--- src/rtl/smg_scan_if.sv ---
// Segment-code / display bus between the segment encoder and the scan driver.
// master: encoder side (drives codes); slave: scan driver side (drives the display).
interface smg_scan_if;
  logic [7:0] ten_encode;
  logic [7:0] one_encode;
  logic [7:0] smg_data;
  logic [1:0] smg_scan;

  modport master (
    output ten_encode,
    output one_encode,
    input  smg_data,
    input  smg_scan
  );

  modport slave (
    input  ten_encode,
    input  one_encode,
    output smg_data,
    output smg_scan
  );
endinterface

--- src/rtl/smg_scan_mod.sv ---
// Two-digit common-anode 7-seg scan driver with per-slot blanking and code latching.
// Optional leading-zero suppression of the ten digit: define SMG_ZERO_BLANK_EN.
module smg_scan_mod #(
  parameter int unsigned SCAN_T  = 20000,
  parameter int unsigned BLANK_T = 200
) (
  input logic       CLK,
  input logic       RST_n,
  smg_scan_if.slave bus
);

  if (SCAN_T < 2 || SCAN_T > 65535 || BLANK_T < 1 || BLANK_T >= SCAN_T) begin : g_param_check
    $error("smg_scan_mod: illegal SCAN_T/BLANK_T combination");
  end

  typedef enum logic [1:0] {
    S_BLANK_TEN,
    S_SHOW_TEN,
    S_BLANK_ONE,
    S_SHOW_ONE
  } state_t;

  localparam logic [15:0] CNT_LAST  = 16'(SCAN_T - 1);
  localparam logic [15:0] BLANK_END = 16'(BLANK_T);
  localparam logic [7:0]  SEG_OFF   = 8'hFF;
  localparam logic [1:0]  SEL_NONE  = 2'b11;
  localparam logic [1:0]  SEL_TEN   = 2'b01;
  localparam logic [1:0]  SEL_ONE   = 2'b10;

  state_t      state;
  logic [15:0] cnt;
  logic        ptr_ten;
  logic [7:0]  ten_hold;
  logic [7:0]  one_hold;

  // Display word {smg_data, smg_scan} for a ten-digit code.
  function automatic logic [9:0] ten_word(input logic [7:0] code);
`ifdef SMG_ZERO_BLANK_EN
    if (code == 8'hC0) return {SEG_OFF, SEL_NONE};
`endif
    return {code, SEL_TEN};
  endfunction

  function automatic logic [9:0] one_word(input logic [7:0] code);
    return {code, SEL_ONE};
  endfunction

  // cnt holds the number of edges already taken in the current slot, so the
  // state change decided at cnt==BLANK_T lands on relative edge BLANK_T+1 and
  // the change decided at cnt==0 lands on the first edge of the next slot.
  always_ff @(posedge CLK or negedge RST_n) begin
    if (!RST_n) begin
      state        <= S_BLANK_TEN;
      cnt          <= '0;
      ptr_ten      <= 1'b1;
      ten_hold     <= '1;
      one_hold     <= '1;
      bus.smg_data <= '1;
      bus.smg_scan <= '1;
    end else begin
      if (cnt == CNT_LAST) begin
        cnt     <= '0;
        ptr_ten <= ~ptr_ten;
      end else begin
        cnt <= cnt + 16'd1;
      end

      case (state)
        S_BLANK_TEN: begin
          if (cnt == BLANK_END) begin
            state                        <= S_SHOW_TEN;
            ten_hold                     <= bus.ten_encode;
            {bus.smg_data, bus.smg_scan} <= ten_word(bus.ten_encode);
          end else begin
            {bus.smg_data, bus.smg_scan} <= {SEG_OFF, SEL_NONE};
          end
        end

        S_BLANK_ONE: begin
          if (cnt == BLANK_END) begin
            state                        <= S_SHOW_ONE;
            one_hold                     <= bus.one_encode;
            {bus.smg_data, bus.smg_scan} <= one_word(bus.one_encode);
          end else begin
            {bus.smg_data, bus.smg_scan} <= {SEG_OFF, SEL_NONE};
          end
        end

        S_SHOW_TEN: begin
          if (cnt == '0) begin
            state                        <= ptr_ten ? S_BLANK_TEN : S_BLANK_ONE;
            {bus.smg_data, bus.smg_scan} <= {SEG_OFF, SEL_NONE};
          end else begin
            {bus.smg_data, bus.smg_scan} <= ten_word(ten_hold);
          end
        end

        S_SHOW_ONE: begin
          if (cnt == '0) begin
            state                        <= ptr_ten ? S_BLANK_TEN : S_BLANK_ONE;
            {bus.smg_data, bus.smg_scan} <= {SEG_OFF, SEL_NONE};
          end else begin
            {bus.smg_data, bus.smg_scan} <= one_word(one_hold);
          end
        end

        default: begin
          state                        <= S_BLANK_TEN;
          {bus.smg_data, bus.smg_scan} <= {SEG_OFF, SEL_NONE};
        end
      endcase
    end
  end

endmodule

--- src/flat_wrapper.sv ---
// flat-port wrapper written by rule: the top's interface ports become plain ports
module smg_scan_mod_flat 
#(
  parameter int unsigned SCAN_T  = 20000,
  parameter int unsigned BLANK_T = 200
)
  (CLK, RST_n, bus_ten_encode, bus_one_encode, bus_smg_data, bus_smg_scan);
  smg_scan_if bus_i ();
  input logic CLK;
  input logic RST_n;
  input wire logic [$bits(bus_i.ten_encode)-1:0] bus_ten_encode;
  input wire logic [$bits(bus_i.one_encode)-1:0] bus_one_encode;
  output wire logic [$bits(bus_i.smg_data)-1:0] bus_smg_data;
  output wire logic [$bits(bus_i.smg_scan)-1:0] bus_smg_scan;
  assign bus_i.ten_encode = bus_ten_encode;
  assign bus_i.one_encode = bus_one_encode;
  assign bus_smg_data = bus_i.smg_data;
  assign bus_smg_scan = bus_i.smg_scan;
  smg_scan_mod #(.SCAN_T(SCAN_T), .BLANK_T(BLANK_T)) u_core (.CLK(CLK), .RST_n(RST_n), .bus(bus_i));
endmodule
--- config.mk ---
export PLATFORM = asap7
export DESIGN_NAME = smg_scan_mod_flat
export DESIGN_NICKNAME = d
export VERILOG_FILES = /design/src/rtl/smg_scan_if.sv /design/src/rtl/smg_scan_mod.sv /design/src/flat_wrapper.sv
export SDC_FILE = /design/constraint.sdc
export NUM_CORES = 1
export LEC_CHECK = 0
export BUFFER_PORTS_ARGS = -buffer_cell BUFx2_ASAP7_75t_R
export CORE_UTILIZATION = 42
export CORNER = BC
export CTS_CLUSTER_SIZE = 20
export DETAILED_ROUTE_END_ITERATION = 6
export PLACE_DENSITY_LB_ADDON = 0.3
export SLEW_MARGIN = 20
export SYNTH_ARGS = -nofsm -noshare
export SYNTH_HDL_FRONTEND = slang
export SYNTH_SLANG_ARGS = --single-unit
--- constraint.sdc ---
# times in ps, capacitances in fF
create_clock -name CLK -period 220 [get_ports CLK]
set_input_delay 11 -clock CLK [delete_from_list [all_inputs] [get_ports CLK]]
set_output_delay 11 -clock CLK [all_outputs]
set_load 2 [all_outputs]
--- asap7_excerpts/config.mk ---
# Some lines of asap7/config.mk
# A value set with ?= is a default, which the design's own settings replace.
export DONT_USE_CELLS          = *x1p*_ASAP7* *xp*_ASAP7*
export DONT_USE_CELLS          += SDF* ICG*
export IO_PLACER_H             ?= M4
export IO_PLACER_V             ?= M5
export MIN_ROUTING_LAYER       ?= M2
export MIN_CLK_ROUTING_LAYER   ?= M4
export MAX_ROUTING_LAYER       ?= M7
--- asap7_excerpts/tech.lef ---
# Some lines of asap7/lef/asap7_tech_1x_201209.lef
LAYER M2
  TYPE ROUTING ;
  DIRECTION HORIZONTAL ;
  WIDTH 0.018 ;
  PITCH 0.045 0.036 ;
END M2
LAYER M3
  TYPE ROUTING ;
  DIRECTION VERTICAL ;
  PITCH 0.036 ;
  WIDTH 0.018 ;
END M3
LAYER M4
  TYPE ROUTING ;
  DIRECTION HORIZONTAL ;
  PITCH 0.048 ;
  WIDTH 0.024 ;
END M4
LAYER M5
  TYPE ROUTING ;
  DIRECTION VERTICAL ;
  PITCH 0.048 ;
  WIDTH 0.024 ;
END M5
LAYER M6
  TYPE ROUTING ;
  DIRECTION HORIZONTAL ;
  PITCH 0.064 ;
  WIDTH 0.032 ;
END M6
LAYER M7
  TYPE ROUTING ;
  DIRECTION VERTICAL ;
  PITCH 0.064 ;
  WIDTH 0.032 ;
  TYPE ROUTING ;
  DIRECTION VERTICAL ;
END M7
# Some lines of asap7/lef/asap7sc7p5t_28_R_1x_220121a.lef
SITE asap7sc7p5t
  CLASS CORE ;
  SIZE 0.054 BY 0.270 ;
END asap7sc7p5t
--- asap7_excerpts/setRC.tcl ---
# Some lines of asap7/setRC.tcl
# Resistance in kohm and capacitance in fF, per um of wire. Final timing uses extracted values instead.
set_layer_rc -layer M2 -resistance 4.62311E-02 -capacitance 1.84542E-01
set_layer_rc -layer M3 -resistance 3.63251E-02 -capacitance 1.53955E-01
set_layer_rc -layer M4 -resistance 2.03083E-02 -capacitance 1.89434E-01
set_layer_rc -layer M5 -resistance 1.93005E-02 -capacitance 1.71593E-01
set_layer_rc -layer M6 -resistance 1.18619E-02 -capacitance 1.76146E-01
set_layer_rc -layer M7 -resistance 1.25311E-02 -capacitance 1.47030E-01
set_wire_rc -signal -resistance 3.23151E-02 -capacitance 1.73323E-01
set_wire_rc -clock -resistance 5.13971E-02 -capacitance 1.44549E-01
--- asap7_excerpts/cells.lib ---
/* Excerpt of the cell library that the flow read, with its values unchanged. It holds, for a
   selection of cell families, the type with the most total area after synthesis (run 1). It also
   covers part of the worst setup path after synthesis (run 1). Delay tables are given for some arcs
   of that path, cut to the rows and columns near its slews and loads. Where several tables fit an
   arc's edges, the slowest sets its delay; tables that set no delay on this path are left out. The
   other tables are samples, cut to their first index points. All files have the units and
   conditions of the first. Everything else is left out. */
/* asap7/lib/NLDM/asap7sc7p5t_OA_RVT_FF_nldm_211120.lib.gz */
library (asap7sc7p5t_OA_RVT_FF_nldm_211120) {
  delay_model : table_lookup;
  capacitive_load_unit (1,ff);
  leakage_power_unit : "1pW";
  time_unit : "1ps";
  voltage_unit : "1V";
  input_threshold_pct_fall : 50;
  input_threshold_pct_rise : 50;
  nom_temperature : 0;
  nom_voltage : 0.77;
  output_threshold_pct_fall : 50;
  output_threshold_pct_rise : 50;
  slew_lower_threshold_pct_fall : 10;
  slew_lower_threshold_pct_rise : 10;
  slew_upper_threshold_pct_fall : 90;
  slew_upper_threshold_pct_rise : 90;
  operating_conditions (PVT_0P77V_0C) {
    process : 1;
    temperature : 0;
    voltage : 0.77;
  }
  cell (OA21x2_ASAP7_75t_R) {
    area : 0.10206;
    leakage_power () {
      value : 118.393;
    }
    pin (Y) {
      direction : output;
      function : "(A1 * B) + (A2 * B)";
    }
    pin (A1) {
      direction : input;
      capacitance : 0.618357;
      rise_capacitance : 0.61012;
      fall_capacitance : 0.618357;
    }
    pin (A2) {
      direction : input;
      capacitance : 0.64849;
      rise_capacitance : 0.64849;
      fall_capacitance : 0.648421;
    }
    pin (B) {
      direction : input;
      capacitance : 0.636321;
      rise_capacitance : 0.636321;
      fall_capacitance : 0.629252;
    }
  }
}
/* asap7/lib/NLDM/asap7sc7p5t_SIMPLE_RVT_FF_nldm_211120.lib.gz */
library (asap7sc7p5t_SIMPLE_RVT_FF_nldm_250407) {
  lu_table_template (delay_template_7x7) {
    variable_1 : input_net_transition;
    variable_2 : total_output_net_capacitance;
  }
  cell (NAND2x1_ASAP7_75t_R) {
    area : 0.08748;
    cell_leakage_power : 73.0228;
    leakage_power () {
      value : 73.0228;
    }
    pin (Y) {
      direction : output;
      function : "(!A) + (!B)";
    }
    pin (A) {
      direction : input;
      capacitance : 1.07898;
      rise_capacitance : 1.07898;
      fall_capacitance : 1.04531;
    }
    pin (B) {
      direction : input;
      capacitance : 1.08055;
      rise_capacitance : 1.07894;
      fall_capacitance : 1.08055;
    }
  }
  cell (OR2x2_ASAP7_75t_R) {
    area : 0.08748;
    pin (Y) {
      direction : output;
      function : "(A) + (B)";
      timing () {
        related_pin : "B";
        timing_sense : positive_unate;
        timing_type : combinational;
        cell_fall (delay_template_7x7) {
          index_1 ("10, 20");
          index_2 ("1.44, 2.88");
          values ( \
            "17.7157, 20.1673", \
            "20.7449, 23.1828" \
          );
        }
      }
    }
    pin (A) {
      direction : input;
      capacitance : 0.574119;
      rise_capacitance : 0.561511;
      fall_capacitance : 0.574119;
    }
    pin (B) {
      direction : input;
      capacitance : 0.572042;
      rise_capacitance : 0.572042;
      fall_capacitance : 0.571471;
    }
  }
  cell (OR3x1_ASAP7_75t_R) {
    area : 0.08748;
    cell_leakage_power : 72.8067;
    leakage_power () {
      value : 72.8067;
    }
    pin (Y) {
      direction : output;
      function : "(A) + (B) + (C)";
    }
    pin (A) {
      direction : input;
      capacitance : 0.653695;
      rise_capacitance : 0.653695;
      fall_capacitance : 0.652467;
    }
    pin (B) {
      direction : input;
      capacitance : 0.613187;
      rise_capacitance : 0.60146;
      fall_capacitance : 0.613187;
    }
    pin (C) {
      direction : input;
      capacitance : 0.646268;
      rise_capacitance : 0.633163;
      fall_capacitance : 0.646268;
    }
  }
  cell (OR5x1_ASAP7_75t_R) {
    area : 0.11664;
    pin (Y) {
      direction : output;
      function : "(A) + (B) + (C) + (D) + (E)";
      timing () {
        related_pin : "E";
        timing_sense : positive_unate;
        timing_type : combinational;
        cell_fall (delay_template_7x7) {
          index_1 ("20, 40, 80");
          index_2 ("2.88, 5.76");
          values ( \
            "42.1233, 50.6051", \
            "44.5211, 53.0345", \
            "47.7857, 56.4203" \
          );
        }
      }
    }
    pin (A) {
      direction : input;
      capacitance : 0.56734;
      rise_capacitance : 0.56734;
      fall_capacitance : 0.565436;
    }
    pin (B) {
      direction : input;
      capacitance : 0.522478;
      rise_capacitance : 0.511084;
      fall_capacitance : 0.522478;
    }
    pin (C) {
      direction : input;
      capacitance : 0.520474;
      rise_capacitance : 0.508527;
      fall_capacitance : 0.520474;
    }
    pin (D) {
      direction : input;
      capacitance : 0.52088;
      rise_capacitance : 0.508005;
      fall_capacitance : 0.52088;
    }
    pin (E) {
      direction : input;
      capacitance : 0.561649;
      rise_capacitance : 0.547954;
      fall_capacitance : 0.561649;
    }
  }
  cell (XOR2x1_ASAP7_75t_R) {
    area : 0.17496;
    pin (Y) {
      direction : output;
      function : "(A * !B) + (!A * B)";
      timing () {
        related_pin : "B";
        timing_sense : positive_unate;
        timing_type : combinational;
        when : "!A";
        cell_fall (delay_template_7x7) {
          index_1 ("10, 20");
          index_2 ("0.72, 1.44");
          values ( \
            "17.2023, 18.6277", \
            "20.2538, 21.6601" \
          );
        }
      }
    }
    pin (A) {
      direction : input;
      capacitance : 1.70045;
      rise_capacitance : 1.70045;
      fall_capacitance : 1.6877;
    }
    pin (B) {
      direction : input;
      capacitance : 1.69692;
      rise_capacitance : 1.69692;
      fall_capacitance : 1.63552;
    }
  }
}
/* asap7/lib/NLDM/asap7sc7p5t_SEQ_RVT_FF_nldm_220123.lib */
library (asap7sc7p5t_SEQ_RVT_FF_nldm_220123) {
  lu_table_template (delay_template_7x7) {
    variable_1 : input_net_transition;
    variable_2 : total_output_net_capacitance;
  }
  power_lut_template (passive_power_template_7x1) {
    variable_1 : input_transition_time;
  }
  cell (DFFASRHQNx1_ASAP7_75t_R) {
    area : 0.37908;
    leakage_power () {
      value : 190.671;
    }
    pin (QN) {
      direction : output;
      function : "IQN";
      timing () {
        related_pin : "CLK";
        timing_sense : non_unate;
        timing_type : rising_edge;
        cell_fall (delay_template_7x7) {
          index_1 ("5, 10");
          index_2 ("2.88, 5.76, 11.52");
          values ( \
            "46.7566, 56.3899, 71.9257", \
            "48.2945, 57.9249, 73.4601" \
          );
        }
      }
    }
    pin (CLK) {
      direction : input;
      capacitance : 0.503152;
      rise_capacitance : 0.503152;
      fall_capacitance : 0.502958;
      internal_power () {
        when : "(!D * !RESETN * !SETN * !QN)";
        rise_power (passive_power_template_7x1) {
          index_1 ("5, 10");
          values ( \
            "0.3345, 0.32966" \
          );
        }
      }
    }
    pin (D) {
      direction : input;
      capacitance : 0.623429;
      rise_capacitance : 0.623429;
      fall_capacitance : 0.620511;
    }
    pin (RESETN) {
      direction : input;
      capacitance : 0.802909;
      rise_capacitance : 0.802909;
      fall_capacitance : 0.800303;
    }
    pin (SETN) {
      direction : input;
      capacitance : 1.16446;
      rise_capacitance : 1.16211;
      fall_capacitance : 1.16446;
    }
    ff (IQN,IQNN) {
      clear : "!SETN";
      clocked_on : "CLK";
      next_state : "!D";
      preset : "!RESETN";
    }
  }
}
# [Cells and area after synthesis (run 1), for the excerpt's cell types]
[synth_cell_usage] lib_cell="DFFASRHQNx1" n=45 area_um2=17.059
[synth_cell_usage] lib_cell="NAND2x1" n=35 area_um2=3.062
[synth_cell_usage] lib_cell="OA21x2" n=30 area_um2=3.062
[synth_cell_usage] lib_cell="OR3x1" n=20 area_um2=1.750
[synth_cell_usage] lib_cell="OR2x2" n=6 area_um2=0.525
[synth_cell_usage] lib_cell="OR5x1" n=2 area_um2=0.233
[synth_cell_usage] lib_cell="XOR2x1" n=1 area_um2=0.175
[synth_cell_usage] lib_cell="types not in the excerpt (19)" n=87 area_um2=7.771
[synth_cell_usage] lib_cell="all cells" n=226 area_um2=33.636

# [Worst setup path after synthesis (run 1), arc by arc]
# No wires, ideal clock.
[synth_launch] kind="register -> register" launch_clock_arrival_ps=0.0
[synth_path_arcs] lib_cell="DFFASRHQNx1" arc="CLK to QN" edge_in_out="rise to fall" in_slew_ps=0.0 load_fF=4.60 arc_delay_ps=51.0 out_arrival_ps=51.0
[synth_path_arcs] lib_cell="OR5x1" arc="E to Y" edge_in_out="fall to fall" in_slew_ps=35.0 load_fF=4.18 arc_delay_ps=47.8 out_arrival_ps=98.7
[synth_path_arcs] lib_cell="OR4x1" arc="B to Y" edge_in_out="fall to fall" in_slew_ps=29.0 load_fF=3.45 arc_delay_ps=37.8 out_arrival_ps=136.5
[synth_path_arcs] lib_cell="OR3x1" arc="C to Y" edge_in_out="fall to fall" in_slew_ps=23.7 load_fF=2.21 arc_delay_ps=27.7 out_arrival_ps=164.2
[synth_path_arcs] lib_cell="OR2x2" arc="B to Y" edge_in_out="fall to fall" in_slew_ps=16.2 load_fF=2.27 arc_delay_ps=21.0 out_arrival_ps=185.2
[synth_path_arcs] lib_cell="XOR2x1" arc="B to Y" edge_in_out="fall to fall" in_slew_ps=10.4 load_fF=0.62 arc_delay_ps=17.1 out_arrival_ps=202.3
[synth_capture] arrival_ps=202.3 required_time_ps=213.7 setup_slack_ps=11.3

==> metrics.txt, run 1 <==
run status=finished, final reports clean; die area=120 sq um; CTS buffer count=5; routability cong.=0.532; total of warnings raised by yosys=1; post-synthesis average cell area=0.149 sq um; r2r endpoint=u_core.cnt[15]; most used flip-flop cell after synthesis=DFFASRHQNx1_ASAP7_75t_R; fill cell total of the finished layout=407; worst-path cell with the longest stage delay=DFFASRHQNx1_ASAP7_75t_R; leading cell types by count after synthesis=DFFASRHQNx1_ASAP7_75t_R, NAND2x1_ASAP7_75t_R, OA21x2_ASAP7_75t_R, INVx1_ASAP7_75t_R, OR3x1_ASAP7_75t_R; DRT iter0 DRCs=62; reg-to-reg critical path startpoint=u_core.cnt[2]; f_max=4850 MHz; crit path time final=206 ps; I/O Buffers=27; area taken by flip-flops and latches=17.1 sq um; number of DRC violations after detailed routing=0; number of top-level pins=28; Die Span X=10.9 um; ordered cell list for the critical path=OR5x1, OR4x1, OR3x1, OR2x2, XOR2x1; wire length of the first global-routing pass=938 um; path class of the lowest-slack min-delay path=in -> async; Worst Path Buf+Inv=0; cell with the most instances after synthesis=DFFASRHQNx1_ASAP7_75t_R; H-tree level count=2; nature of the critical path startpoint=flip-flop; leakage dissipation=0.0227 uW; drt wl/cell=1.30 um; count of inserted antenna diode cells=0; Clk pin slew, worst setup/hold paths=27 ps; Overflow after GRT=0; type of the setup path with the least slack=reg -> reg; maximum ir drop on the vdd rail=2670 uV; fraction of registers with async set or reset after synthesis=100%; share of the synthesized area in the top cell type=50.7%; fraction of power spent switching nets=27.4%; cell class contributing the biggest share of worst-path delay=simple AND/OR/NAND/NOR gates; critical path endpoint category=flip-flop; crit path DAT=232 ps; count of cells resized by post-cts repair=0; first-pass detailed-route iteration total=4; overall track demand over capacity in global routing=5.87%; fraction of the yosys area taken by sequential cells=50.7%; clock net sink count=45; final hold violation count=0; hold buffer count at cts=33; relative area change from synthesis to final layout=26.8%; Layout Nets=354; post-synthesis cell type count=26; max cap viols=0; TritonCTS clock tree=built; combinational power share=8.5%; Std-Cell Rows=32; ratio of cells with drive above 1 in the final layout=39.2%; Cells after Synth=226; area of the multi-input gates=14.3 sq um; post-synthesis instance area=33.6 sq um; insertion delay to the later sink of the worst-skew pair=40 ps; crit-path max cell delay=54 ps; post-route clock period utilization=93.7%; Seq pwr share=45.7%; unrepaired setup endpoints after global routing=false; Clock power frac=45.8%; Std-Cell Core Area=77.0 sq um; Internal Power=307 uW; Switch Pwr=116 uW; final setup fails=0; detailed-route via count=2205; power per standard cell area=9910 mW/mm^2; worst setup skew after layout=4.04 ps; leading cell types by total area after synthesis=DFFASRHQNx1_ASAP7_75t_R, NAND2x1_ASAP7_75t_R, OA21x2_ASAP7_75t_R; Util after Layout=55.4%; post-layout worst setup margin=14.0 ps; Die Y-Extent=10.9 um; post-synthesis cell type with the largest combined area=DFFASRHQNx1_ASAP7_75t_R; actual transition at the worst max-transition pin=134 ps; Vias/cell=5.50; CP Max Fanout=6; Register-to-Register Setup Slack=14 ps; pre-CTS worst setup slack=19.5 ps; CTS Root Buffer Type=BUFx2_ASAP7_75t_R; final sum of negative setup slack=0 ps; Total Wirelength=523 um; reg2reg path depth=5; vias in the first global route=2105; Seq cells post-synth=45; number of buffers on the longest clock path=2; starting density of the core=43.7%; final antenna-violating net count=0; largest net degree at the start of global routing=32; buffers inserted during post-CTS setup optimization=0; placed wire-length estimate=394 um; worst-case headroom to the max-slew limit=58.0%; required time worst endpoint=246 ps; number of max-slew violations in the final report=0
[cell families (layout without fill, tap and decap cells)]
kind of cell	count (synthesis)	in the layout	synth area share, %
AOI/OAI and AO/OA	41	41	12.8
xor gates and xnor gates	10	10	4.81
buffers and inverters	39	106	6.63
DFF	45	45	50.7
other	1	45	0.130
and+or+nand+nor	90	90	24.9
[worst max-delay path by stage]
stage             startpoint              to  slack [ps]  cells after the start
2_1_floorplan  u_core.cnt[0]  u_core.cnt[15]          11                      5
4_1_cts        u_core.cnt[2]  u_core.cnt[15]          15                      5
3_5_place_dp   u_core.cnt[2]  u_core.cnt[15]          19                      5
3_3_place_gp   u_core.cnt[2]  u_core.cnt[15]          22                      5
6_report       u_core.cnt[2]  u_core.cnt[15]          14                      5
5_1_grt        u_core.cnt[2]  u_core.cnt[14]           9                      5
[metrics by stage]
stage / hold WS, ps / instances / power (uW) / cell area, sq um
final: 3.63 / 401 / 423 / 42.7
after global routing: 4.13 / 401 / 435 / 42.7
after CTS: 4.27 / 401 / 426 / 42.7
after detailed placement: 28.7 / 360 / 223 / 39.4
after global placement: 28.6 / 360 / 223 / 39.4
after floorplan: -14.8 / 270 / 206 / 35.6
[cell type report]
type                            count  share of cell area (%)
Tie cell                           45                    4.61
Inverter                           26                    2.67
Multi-Input combinational cell    141                    33.5
Clock buffer                        8                    2.12
Timing Repair Buffer               72                    12.7
Sequential cell                    45                    40.0
Tap cell                           64                    4.37
[cell usage in the layout (no fill, tap or decap)]
cell type	synthesis	layout
XOR2x1_ASAP7_75t_R	1	1
NAND3x2_ASAP7_75t_R	1	1
NAND2x1_ASAP7_75t_R	35	35
AND2x2_ASAP7_75t_R	6	6
OR5x1_ASAP7_75t_R	2	2
AOI21x1_ASAP7_75t_R	4	4
AND3x1_ASAP7_75t_R	6	6
OAI21x1_ASAP7_75t_R	2	2
TIEHIx1_ASAP7_75t_R	1	45
OR4x1_ASAP7_75t_R	2	2
AND5x1_ASAP7_75t_R	2	2
BUFx3_ASAP7_75t_R	4	12
XOR2x2_ASAP7_75t_R	8	8
BUFx2_ASAP7_75t_R	7	66
OA21x2_ASAP7_75t_R	30	30
NOR2x1_ASAP7_75t_R	4	4
INVx1_ASAP7_75t_R	26	26
AND4x1_ASAP7_75t_R	5	5
OR2x2_ASAP7_75t_R	6	6
AO32x1_ASAP7_75t_R	4	4
AO21x1_ASAP7_75t_R	1	1
DFFASRHQNx1_ASAP7_75t_R	45	45
NOR3x1_ASAP7_75t_R	1	1
OR3x1_ASAP7_75t_R	20	20
BUFx12_ASAP7_75t_R	0	2
XNOR2x2_ASAP7_75t_R	1	1
[registers in the layout, summed over array words and instances (netlist names)]
name,count
u_core.bus.smg_data,8
u_core.ptr_ten,1
u_core.bus.smg_scan,2
u_core.one_hold,8
u_core.cnt,16
u_core.state,2
u_core.ten_hold,8
[worst reg2reg max path, stage delays in order, from the launching register on]
cell and delay [ps]:
DFFASRHQNx1_ASAP7_75t_R 54, OR5x1_ASAP7_75t_R 48, OR4x1_ASAP7_75t_R 33, OR3x1_ASAP7_75t_R 27
OR2x2_ASAP7_75t_R 22, XOR2x1_ASAP7_75t_R 9
[routing by layer]
metal | vias up | part of all wire (%) | global-route usage, % | wire length [um]
M1 | 912 | - | - | -
M2 | 1190 | 39 | 13.2 | 206
M3 | 83 | 50 | 11.7 | 263
M4 | 20 | 6.1 | 1.66 | 32
M5 | 0 | 3.8 | 2.10 | 20
M6 | 0 | 0 | 0 | 0
M7 | - | 0 | 0 | 0
[power groups by stage]
stage	logic [uW]	registers, uW	clock network (uW)
final	36.0	193	193
after global routing	38.8	193	203
after CTS	36.0	193	196
after detailed placement	23.3	200	0
after global placement	23.2	200	0
after floorplan	6.59	200	0
Power figures use the tool's default switching activity.
==> run 2, diff against run 1 <==
- BUFFER_PORTS_ARGS: -buffer_cell BUFx2_ASAP7_75t_R -> -buffer_cell BUFx4_ASAP7_75t_R
- GPL_ROUTABILITY_DRIVEN: default -> 0
- clock period: 220 -> 250 ps (I/O delays scaled with it)
==> run 2 against run 1 <==
  * Routed wire length is 0.57% lower
  * Worst setup slack better by 15 ps
  * Sequential power is 12% lower
  * Critical endpoint unchanged
  * Cell area is 2.6% lower
==> metrics.txt, run 2 (synthesis gave the netlist of run 1 again) <==
run status=finished, final reports clean; final sum of negative setup slack=0 ps; starting density of the core=43.7%; final setup fails=0; Reg with most FFs=u_core.cnt; unrepaired setup endpoints after global routing=false; Overflow after GRT=0; count of inserted antenna diode cells=0; first-pass detailed-route iteration total=3; path class of the lowest-slack min-delay path=in -> reg; number of max-slew violations in the final report=0; fill cell total of the finished layout=431; total length of routed M4 wires=32 um; area of the multi-input gates=14.3 sq um; relative area change from synthesis to final layout=23.6%; maximum ir drop on the vdd rail=2130 uV; wire length of the first global-routing pass=893 um; critical path endpoint category=flip-flop; overall track demand over capacity in global routing=5.61%; post-route clock period utilization=88.5%; Std-Cell Core Area=77.0 sq um; M2 layer wirelength in the final routing=205 um; worst-case headroom to the max-slew limit=70.3%; placed wire-length estimate=387 um; Vias/cell=5.58; ratio of cells with drive above 1 in the final layout=35.3%; drt wl/cell=1.36 um; worst setup skew after layout=3.61 ps; Worst Path Buf+Inv=0; clock net sink count=45; type of the setup path with the least slack=reg -> reg; max cap viols=0; CTS buffer count=5; number of buffers on the longest clock path=2; crit path DAT=247 ps; detailed-route via count=2125; f_max=4520 MHz; Total Wirelength=520 um; pre-CTS worst setup slack=34.1 ps; crit path time final=221 ps; Largest register FFs=16; Layout Nets=334; Clk pin slew, worst setup/hold paths=27 ps; CTS Root Buffer Type=BUFx2_ASAP7_75t_R; CP Max Fanout=6; Die Y-Extent=10.9 um; number of DRC violations after detailed routing=0; M3 routed WL=262 um; I/O Buffers=27; die area=120 sq um; vias in the first global route=2067; crit-path max cell delay=59 ps; final hold violation count=0; Register-to-Register Setup Slack=29 ps; power per standard cell area=7740 mW/mm^2; ordered cell list for the critical path=OR5x1, OR4x1, OR3x1, OR2x2, XOR2x1; insertion delay to the later sink of the worst-skew pair=39 ps; DRT iter0 DRCs=23; count of cells resized by post-cts repair=0; actual transition at the worst max-transition pin=95.1 ps; TritonCTS clock tree=built; leakage dissipation=0.0223 uW; nature of the critical path startpoint=flip-flop; area taken by flip-flops and latches=17.1 sq um; required time worst endpoint=276 ps; cell class contributing the biggest share of worst-path delay=simple AND/OR/NAND/NOR gates; number of top-level pins=28; H-tree level count=2; Util after Layout=54.0%; Std-Cell Rows=32; largest net degree at the start of global routing=37; Die Span X=10.9 um; worst-path cell with the longest stage delay=DFFASRHQNx1_ASAP7_75t_R; final antenna-violating net count=0; post-layout worst setup margin=28.7 ps; top library cells by usage in the layout, fill and taps aside=DFFASRHQNx1_ASAP7_75t_R, TIEHIx1_ASAP7_75t_R, NAND2x1_ASAP7_75t_R, OA21x2_ASAP7_75t_R, BUFx2_ASAP7_75t_R
-- run 2: changes by cell type in the layout (fill, tap and decap cells not counted) --
cell and change:
BUFx2_ASAP7_75t_R -38, BUFx4_ASAP7_75t_R +27, BUFx12_ASAP7_75t_R -2, BUFx3_ASAP7_75t_R -7
-- run 2: metrics by stage --
step / cells / power, uW / hold WS (ps) / area, sq um
floorplan: 270 / 182 / -13.3 / 35.6
global placement: 353 / 199 / 32.5 / 39.5
detailed placement: 353 / 199 / 32.8 / 39.5
CTS: 380 / 326 / 1.08 / 41.5
global route: 381 / 334 / 0.154 / 41.6
finish: 381 / 322 / 2.05 / 41.6
-- run 2: path summary, 6_finish.rpt --
path,startpoint,end,depth (start not counted)
setup / recovery,u_core.cnt[0],u_core.cnt[15],5
hold / removal,bus_ten_encode[7],u_core.ten_hold[7],3
setup reg to reg,u_core.cnt[0],u_core.cnt[15],5
hold reg to reg,u_core.cnt[15],u_core.cnt[15],1
max in group asynchronous,RST_n,u_core.cnt[4],4
min in group asynchronous,RST_n,u_core.state[0],3
-- run 2: final cells by class --
| class | count | area share, % |
|---|---|---|
| tie cells | 45 | 4.74 |
| clock buffers | 8 | 1.40 |
| inverters | 26 | 2.74 |
| repair buffers | 52 | 11.2 |
| flip-flops and latches | 45 | 41.0 |
| well taps | 64 | 4.49 |
| multi-input cells | 141 | 34.4 |
-- run 2: worst reg2reg max path, delay by kind of cell, from the launching register on --
kind / cells / stage delay, ps
flip-flops: 1 / 59
AND/OR/NAND/NOR: 4 / 140
XOR/XNOR: 1 / 8
-- run 2: what timing repair did --
item	CTS	global route
endpoints found under the hold margin	42	2
hold buffers	19	1
setup buffers	0	0
-- run 2: power by group --
| part | internal (uW) | leakage (uW) | switching [uW] |
|---|---|---|---|
| clock network | 42.3 | 0.000348 | 79.1 |
| logic | 13.6 | 0.0171 | 16.8 |
| registers | 170 | 0.00489 | 0 |
-- run 2: metal layers --
layer / share of wire, % / track usage (%)
M7: 0 / 0
M6: 0 / 0
M5: 3.7 / 1.93
M4: 6.2 / 1.76
M3: 50 / 11.7
M2: 39 / 11.9
==> run 3, diff against run 2 <==
- CTS_CLUSTER_DIAMETER: default -> 50
- clock period: 250 -> 280 ps (I/O delays scaled with it)
==> run 3 against run 2 <==
  * Clock power rose by 28%
  * Power up 3.9%
  * Cell count decreased by 0.52%
  * Worst setup slack improved by 19 ps
  * Sequential power shrank 11%
  * Utilization rose by 0.23 points
  * Critical path type unchanged
==> metrics.txt, run 3 (synthesis gave the netlist of run 1 again) <==
crit path time final=232 ps; leakage dissipation=0.0224 uW; starting density of the core=43.7%; worst setup skew after layout=3.53 ps; post-route clock period utilization=82.9%; path class of the lowest-slack min-delay path=in -> reg; Clk pin slew, worst setup/hold paths=29 ps; required time worst endpoint=308 ps; number of top-level pins=28; buffers inserted during post-CTS setup optimization=0; TritonCTS clock tree=built; worst-case headroom to the max-slew limit=69.4%; drt wl/cell=1.39 um; total length of routed M4 wires=34 um; CTS Root Buffer Type=BUFx2_ASAP7_75t_R; f_max=4310 MHz; count of inserted antenna diode cells=0; final hold violation count=0; Std-Cell Core Area=77.0 sq um; Total Power Consumption=334 uW; unrepaired setup endpoints after global routing=false; Critical Path Start=u_core.cnt[5]; die area=120 sq um; CTS buffer count=5; final setup fails=0; actual transition at the worst max-transition pin=97.8 ps; vias in the first global route=2012; M2 layer wirelength in the final routing=205 um; Die Span X=10.9 um; Vias/cell=5.69; placed wire-length estimate=380 um; power per standard cell area=8010 mW/mm^2; max cap viols=0; Std-Cell Rows=32; CP Max Fanout=24; Register-to-Register Setup Slack=48 ps; DRT iter0 DRCs=58; worst min-delay path startpoint=bus_ten_encode[6]; Largest register FFs=16; insertion delay to the later sink of the worst-skew pair=39 ps; Overflow after GRT=0; I/O Buffers=27; clock net sink count=45; final sum of negative setup slack=0 ps; number of buffers on the longest clock path=2; crit path DAT=260 ps; largest net degree at the start of global routing=37; H-tree level count=2; Reg with most FFs=u_core.cnt; critical path endpoint category=flip-flop; final antenna-violating net count=0; relative area change from synthesis to final layout=24.1%; Layout Nets=332; wire length of the first global-routing pass=906 um; M3 routed WL=265 um; top library cells by usage in the layout, fill and taps aside=DFFASRHQNx1_ASAP7_75t_R, TIEHIx1_ASAP7_75t_R, NAND2x1_ASAP7_75t_R, OA21x2_ASAP7_75t_R, BUFx4_ASAP7_75t_R; number of DRC violations after detailed routing=0; first-pass detailed-route iteration total=3; overall track demand over capacity in global routing=5.73%; nature of the critical path startpoint=flip-flop; type of the setup path with the least slack=reg -> reg; reg-to-reg critical path startpoint=u_core.cnt[5]; number of max-slew violations in the final report=0; detailed-route via count=2155; run status=finished, final reports clean; Die Y-Extent=10.9 um; Total Wirelength=525 um; maximum ir drop on the vdd rail=2660 uV; ratio of cells with drive above 1 in the final layout=34.9%
run 3: cell count changes in the layout (fill, tap and decap cells not counted), sizes merged:
cell,previous run,this run
BUF,60,58
run 3: cell type report:
cell class | count | area (sq um)
Timing Repair Buffer | 50 | 4.46
Multi-Input combinational cell | 141 | 14.3
Inverter | 26 | 1.14
Tap cell | 64 | 1.87
Sequential cell | 45 | 17.1
Clock buffer | 8 | 0.948
Fill cell | 403 | 35.2
Tie cell | 45 | 1.97
run 3: worst paths after layout:
| kind | endpoint | cells after the start |
|---|---|---|
| setup / recovery | u_core.ten_hold[7] | 5 |
| hold / removal | u_core.bus.smg_data[6] | 3 |
| setup reg to reg | u_core.ten_hold[7] | 5 |
| hold reg to reg | u_core.cnt[15] | 1 |
| max in group asynchronous | u_core.cnt[14] | 4 |
| min in group asynchronous | u_core.state[0] | 3 |
run 3: worst max-delay path, cell delays in order (launching register included):
cell and delay [ps]:
DFFASRHQNx1_ASAP7_75t_R 64, AND5x1_ASAP7_75t_R 39, AND4x1_ASAP7_75t_R 47, NAND3x2_ASAP7_75t_R 33
NAND2x1_ASAP7_75t_R 16, OA21x2_ASAP7_75t_R 17
run 3: layer usage:
layer | global-route usage, % | part of all wire (%) | vias to the layer above
M1 | - | - | 868
M2 | 12.7 | 39 | 1188
M3 | 11.5 | 50 | 78
M4 | 1.76 | 6.5 | 21
M5 | 2.07 | 3.6 | 0
M6 | 0 | 0 | 0
M7 | 0 | 0 | -
run 3: what timing repair did:
| action | CTS | global route |
|---|---|---|
| hold buffers | 19 | 2 |
| resized for setup | 0 | 0 |
| endpoints found under the hold margin | 42 | 2 |
run 3: power by group:
part | leakage, uW | internal [uW] | total, uW | switching [uW]
Combinational | 0.0168 | 12.4 | 27.6 | 15.2
Sequential | 0.00489 | 152 | 152 | 0
Clock | 0.000750 | 80.5 | 155 | 74.4
run 3: stage by stage:
| step | cells | setup WS [ps] | instance area (sq um) | utilization [%] | hold slack (ps) |
|---|---|---|---|---|---|
| 2_1_floorplan | 270 | 71.3 | 35.6 | - | -11.8 |
| 4_1_cts | 377 | 48.3 | 41.6 | 54.0 | 1.71 |
| 5_1_grt | 379 | 38.5 | 41.7 | 54.2 | 0.00797 |
| 6_report | 379 | 47.9 | 41.7 | 54.2 | 2.62 |
| 3_5_place_dp | 350 | 51.7 | 39.3 | 51.0 | 34.5 |
| 3_3_place_gp | 350 | 52.2 | 39.3 | 51.0 | 33.7 |
